### config.mk
export PLATFORM = ihp-sg13g2
export DESIGN_NAME = max_scan_ctrl
export DESIGN_NICKNAME = d
export VERILOG_FILES = /design/src/rtl/max_scan_ctrl.sv
export SDC_FILE = /design/constraint.sdc
export NUM_CORES = 2
export LEC_CHECK = 0
export BUFFER_PORTS_ARGS = -buffer_cell sg13g2_buf_4
export CAP_MARGIN = 20
export CORE_UTILIZATION = 41
export CTS_BUF_LIST = sg13g2_buf_8
export DETAILED_ROUTE_END_ITERATION = 6
export SLEW_MARGIN = 15
export SYNTH_ARGS = -nofsm -noshare
export SYNTH_HDL_FRONTEND = slang
export SYNTH_SLANG_ARGS = --single-unit
### constraint.sdc
create_clock -name clk -period 8.3 [get_ports clk]
set_input_delay 0.83 -clock clk [delete_from_list [all_inputs] [get_ports clk]]
set_output_delay 0.83 -clock clk [all_outputs]
set_load 0.01 [all_outputs]
### src/rtl/max_scan_ctrl.sv
// Streaming 64-lane frame maximum with a 3-stage reduction pipeline and result handshake.
// Define MAX_SCAN_POS_EN to add out_lane/out_beat reporting where the maximum was found.
module max_scan_ctrl #(
  parameter int DATA_WIDTH = 10,
  parameter int CNT_W      = 16
) (
  input  logic                     clk,
  input  logic                     rst_n,
  input  logic                     clr,
  input  logic                     in_valid,
  output logic                     in_ready,
  input  logic [64*DATA_WIDTH-1:0] in_data,
  input  logic                     in_last,
  output logic                     out_valid,
  input  logic                     out_ready,
  output logic [DATA_WIDTH-1:0]    out_max,
  output logic [CNT_W-1:0]         out_count,
  output logic                     busy
`ifdef MAX_SCAN_POS_EN
  ,
  output logic [5:0]               out_lane,
  output logic [CNT_W-1:0]         out_beat
`endif
);

  typedef enum logic [1:0] {IDLE, ACCUM, DRAIN, HOLD} state_t;

  state_t state, state_nxt;
  logic   drain_cnt;
  logic   accept;

  logic signed [DATA_WIDTH-1:0] lane_val;
  logic signed [DATA_WIDTH-1:0] grp_max [8];
  logic signed [DATA_WIDTH-1:0] s1_max  [8];
  logic                         s1_v;
  logic signed [DATA_WIDTH-1:0] top_max;
  logic signed [DATA_WIDTH-1:0] s2_max;
  logic                         s2_v;
  logic signed [DATA_WIDTH-1:0] acc;
  logic [CNT_W-1:0]             count;

`ifdef MAX_SCAN_POS_EN
  logic [5:0]       grp_lane [8];
  logic [5:0]       s1_lane  [8];
  logic [CNT_W-1:0] s1_beat;
  logic [5:0]       top_lane;
  logic [5:0]       s2_lane;
  logic [CNT_W-1:0] s2_beat;
  logic [5:0]       acc_lane;
  logic [CNT_W-1:0] acc_beat;
  logic [CNT_W-1:0] beat_idx;
`endif

  assign in_ready  = (state == IDLE) || (state == ACCUM);
  assign out_valid = (state == HOLD);
  assign busy      = (state != IDLE);
  assign accept    = in_valid && in_ready;
  assign out_max   = acc;
  assign out_count = count;

  // Every reduction starts from zero and only a strictly larger score wins, which gives the
  // clamp-at-zero rule and lowest-lane tie breaking in one comparison.
  always_comb begin
    lane_val = '0;
    for (int g = 0; g < 8; g++) begin
      grp_max[g] = '0;
`ifdef MAX_SCAN_POS_EN
      grp_lane[g] = '0;
`endif
      for (int l = 0; l < 8; l++) begin
        lane_val = $signed(in_data[DATA_WIDTH*(g*8+l) +: DATA_WIDTH]);
        if (lane_val > grp_max[g]) begin
          grp_max[g] = lane_val;
`ifdef MAX_SCAN_POS_EN
          grp_lane[g] = 6'(g*8 + l);
`endif
        end
      end
    end
  end

  always_comb begin
    top_max = '0;
`ifdef MAX_SCAN_POS_EN
    top_lane = '0;
`endif
    for (int g = 0; g < 8; g++) begin
      if (s1_max[g] > top_max) begin
        top_max = s1_max[g];
`ifdef MAX_SCAN_POS_EN
        top_lane = s1_lane[g];
`endif
      end
    end
  end

  always_comb begin
    state_nxt = state;
    case (state)
      IDLE:    if (accept) state_nxt = in_last ? DRAIN : ACCUM;
      ACCUM:   if (accept && in_last) state_nxt = DRAIN;
      DRAIN:   if (drain_cnt) state_nxt = HOLD;
      HOLD:    if (out_ready) state_nxt = IDLE;
      default: state_nxt = IDLE;
    endcase
    if (clr) state_nxt = IDLE;
  end

  always_ff @(posedge clk) begin
    if (!rst_n) begin
      state     <= IDLE;
      drain_cnt <= 1'b0;
    end else begin
      state     <= state_nxt;
      drain_cnt <= (state == DRAIN) && !drain_cnt && !clr;
    end
  end

  always_ff @(posedge clk) begin
    if (!rst_n || clr) begin
      for (int g = 0; g < 8; g++) s1_max[g] <= '0;
      s1_v   <= 1'b0;
      s2_max <= '0;
      s2_v   <= 1'b0;
      acc    <= '0;
      count  <= '0;
    end else begin
      s1_v <= accept;
      if (accept) s1_max <= grp_max;
      s2_v <= s1_v;
      if (s1_v) s2_max <= top_max;
      // The pipeline is empty in IDLE, so restarting the accumulator cannot lose a merge.
      if (accept && state == IDLE) acc <= '0;
      else if (s2_v && s2_max > acc) acc <= s2_max;
      if (accept) begin
        if (state == IDLE) count <= CNT_W'(1);
        else if (!(&count)) count <= count + CNT_W'(1);
      end
    end
  end

`ifdef MAX_SCAN_POS_EN
  assign beat_idx = (state == IDLE) ? '0 : count;
  assign out_lane = acc_lane;
  assign out_beat = acc_beat;

  always_ff @(posedge clk) begin
    if (!rst_n || clr) begin
      for (int g = 0; g < 8; g++) s1_lane[g] <= '0;
      s1_beat  <= '0;
      s2_lane  <= '0;
      s2_beat  <= '0;
      acc_lane <= '0;
      acc_beat <= '0;
    end else begin
      if (accept) begin
        s1_lane <= grp_lane;
        s1_beat <= beat_idx;
      end
      if (s1_v) begin
        s2_lane <= top_lane;
        s2_beat <= s1_beat;
      end
      if (accept && state == IDLE) begin
        acc_lane <= '0;
        acc_beat <= '0;
      end else if (s2_v && s2_max > acc) begin
        acc_lane <= s2_lane;
        acc_beat <= s2_beat;
      end
    end
  end
`endif

endmodule
==> metrics <==
# DRC=0; CP Launch Type=input pin; critical path required time=8.45 ns; Simple-Gate Fraction of Synth Area=0.331; Crit Path Max Fanout=8; total CTS buffers=17; initial antenna violation count=0; core area=0.174 mm^2; CTS H-tree depth=4; slowest CP cell=mux2_1; Max Freq=127 MHz; Metal3 usage=0.191; fin crit period=7.90 ns; Nets=7585; Pleak=6450 nW; post-route setup TNS=0 ns; remaining antenna violation count after routing=0; TAP cells=0; Crit Path Category=input pin to flip-flop; most common cell after layout, fill and taps aside=o21ai_1; Metal2 usage=0.274; Starting Density=0.414; wire per inst=27.9 um; pins over their fanout limit=1; global-route wire length before repair=294000 um; via count=46300; layout cell share with drive strength beyond 1=0.112; VDD IR max=2.16 mV; Clock Sink Count=111; CP Capture Type=flip-flop; Cell Rows=110; max-slew violations=0; Detailed Routing Iterations Pass 1=5; Worst-Margin Slew=0.495 ns; Overall Power=4.03 mW; Final Wtd Congestion=0.584; Ports=675; number of max-cap violations=0; power per cell area=53.5 mW/mm^2; cells after synthesis=6731; Worst Path Arrival=8.05 ns; Metal4 usage=0.00372; Top Usage Layer GRT=Metal2; Overflow after GRT=0; count of buffers from port buffering=673; Hold WC Path Type=flip-flop to flip-flop; period utilization=0.952; status=finished, violations left; cell family with most CP delay=compound AO/OA/AOI/OAI gates; clock buffer depth=2; n_diodes=0; failing checks=max-fanout violations; die area=0.206 mm^2; vias per cell=6.68; post-synthesis compound-gate area fraction=0.256; Slew Limit Headroom=0.803; clock slew at the register clock pins of the worst setup and hold paths=0.05 ns; Buf/Inv on CP=11; worst skew pair latency=0.28 ns; XOR/XNOR share of the synthesized area=0.0332; DRT iter0 DRCs=3331; Setup WS pre-CTS=-0.105 ns; Global Route Usage Sum=0.115; CTS Root Cell=buf_8; total detailed-routing wirelength=193000 um; yosys warns=1; Most common cell on crit path=buf_1; Yosys reg bits=111; Seq/Total Area, Yosys=0.0755; mean post-synth cell area=10.7 um^2; main combinational cell family by area after synthesis=simple AND/OR/NAND/NOR gates; largest net degree at the start of global routing=17; ys flop type=dfrbpq_1; Non-Filler Cell Area, Final=0.0754 mm^2; mux cell area share after synthesis=0.115; post-layout util=0.433; Synth Cell Area=0.0720 mm^2; CTS Hold Bufs=0; Netlist cell types=44; number of global-route vias before repair=44700; Final Skew=0.0146 ns; # setup viols final=0; Post-DP HPWL=167000 um; Hold Fails Final Rpt=0; Die X-Extent=454 um; Max stage delay on crit path=0.25 ns; highest-count cells in the layout ignoring fill and taps=681 x o21ai_1, 675 x buf_4, 616 x inv_1; die height=454 um; CTS tree=built; Area growth, synth to finish=4.72%; placed inst area=0.0748 mm^2; setup slack after layout=0.398 ns
==> per-stage QoR <==
| stage | instances | hold slack, ns |
|---|---|---|
| after floorplan | 6841 | 0.235 |
| after global placement | 6895 | 0.247 |
| after detailed placement | 6895 | 0.255 |
| after CTS | 6913 | 0.270 |
| after global routing | 6938 | 0.280 |
| final | 6938 | 0.269 |
==> final cells by class <==
type                       instances  area [um^2]
fill                           11500        98600
clock buffer                      17          401
clock inverter                     1         5.44
tie                              112          813
sequential                       111         5440
inverter                         623         3410
multi-input combinational       5057        53000
timing repair buffer            1017        12400
==> where the power goes <==
part,switching [mW],internal [mW]
logic,1.65,1.30
clock network,0.146,0.150
registers,0.0258,0.758
total,1.82,2.21
==> cells in the mapped netlist, types with 196 or more instances <==
master	count	area share
inv_1	615	0.046
buf_1	443	0.045
buf_2	196	0.025
o21ai_1	681	0.086
nand3_1	210	0.026
a221oi_1	212	0.043
a21oi_1	490	0.062
nand2b_1	221	0.028
buf_4	210	0.042
a22oi_1	204	0.031
mux2_1	447	0.11
nand2_1	564	0.057
nor2_1	566	0.057
==> state kept, by name, summed over array words and instances (netlist names) <==
register and flops:
s1_max 72, s1_v 1, state 2, out_max 9
s2_v 1, s2_max 9, out_count 16, drain_cnt 1
==> cell families after synthesis <==
family          after synthesis
compound gates             1783
xor+xnor                    165
buf+inv                    1561
flops                       111
mux                         452
other cells                   2
simple gates               2657
==> worst register-to-register path: cells and delay by family (launching register included) <==
kind	cells	stage delay (ns)
buffers and inverters	4	0.83
and+or+nand+nor	10	1.95
AOI/OAI and AO/OA	20	3.60
muxes	3	0.67
DFF	1	0.21
xor gates and xnor gates	1	0.08
==> routing by layer <==
layer / up-vias / part of all wire / wire (um)
Metal5: - / 0.0013 / 254
Metal4: 35 / 0.058 / 11100
Metal3: 1728 / 0.45 / 87900
Metal2: 21300 / 0.49 / 94100
Metal1: 23300 / - / -
==> worst paths after layout <==
path                                 from                      end  slack [ns]  depth (start not counted)
setup / recovery             in_data[329]  s1_max[36]$_SDFFE_PP0P_        0.40                         45
hold / removal       drain_cnt$_SDFF_PN0_     drain_cnt$_SDFF_PN0_        0.27                          1
hold reg to reg      drain_cnt$_SDFF_PN0_     drain_cnt$_SDFF_PN0_        0.27                          1
setup reg to reg  s1_max[62]$_SDFFE_PP0P_   s2_max[0]$_SDFFE_PP0P_        0.83                         38
==> repair_timing <==
| action | in CTS | in global routing |
|---|---|---|
| setup buffers | 0 | 25 |
| hold endpoints to repair | 0 | 0 |
| endpoints found under the setup margin | 0 | 46 |
| gates resized for setup | 0 | 11 |
(Power assumes the default switching activity.)
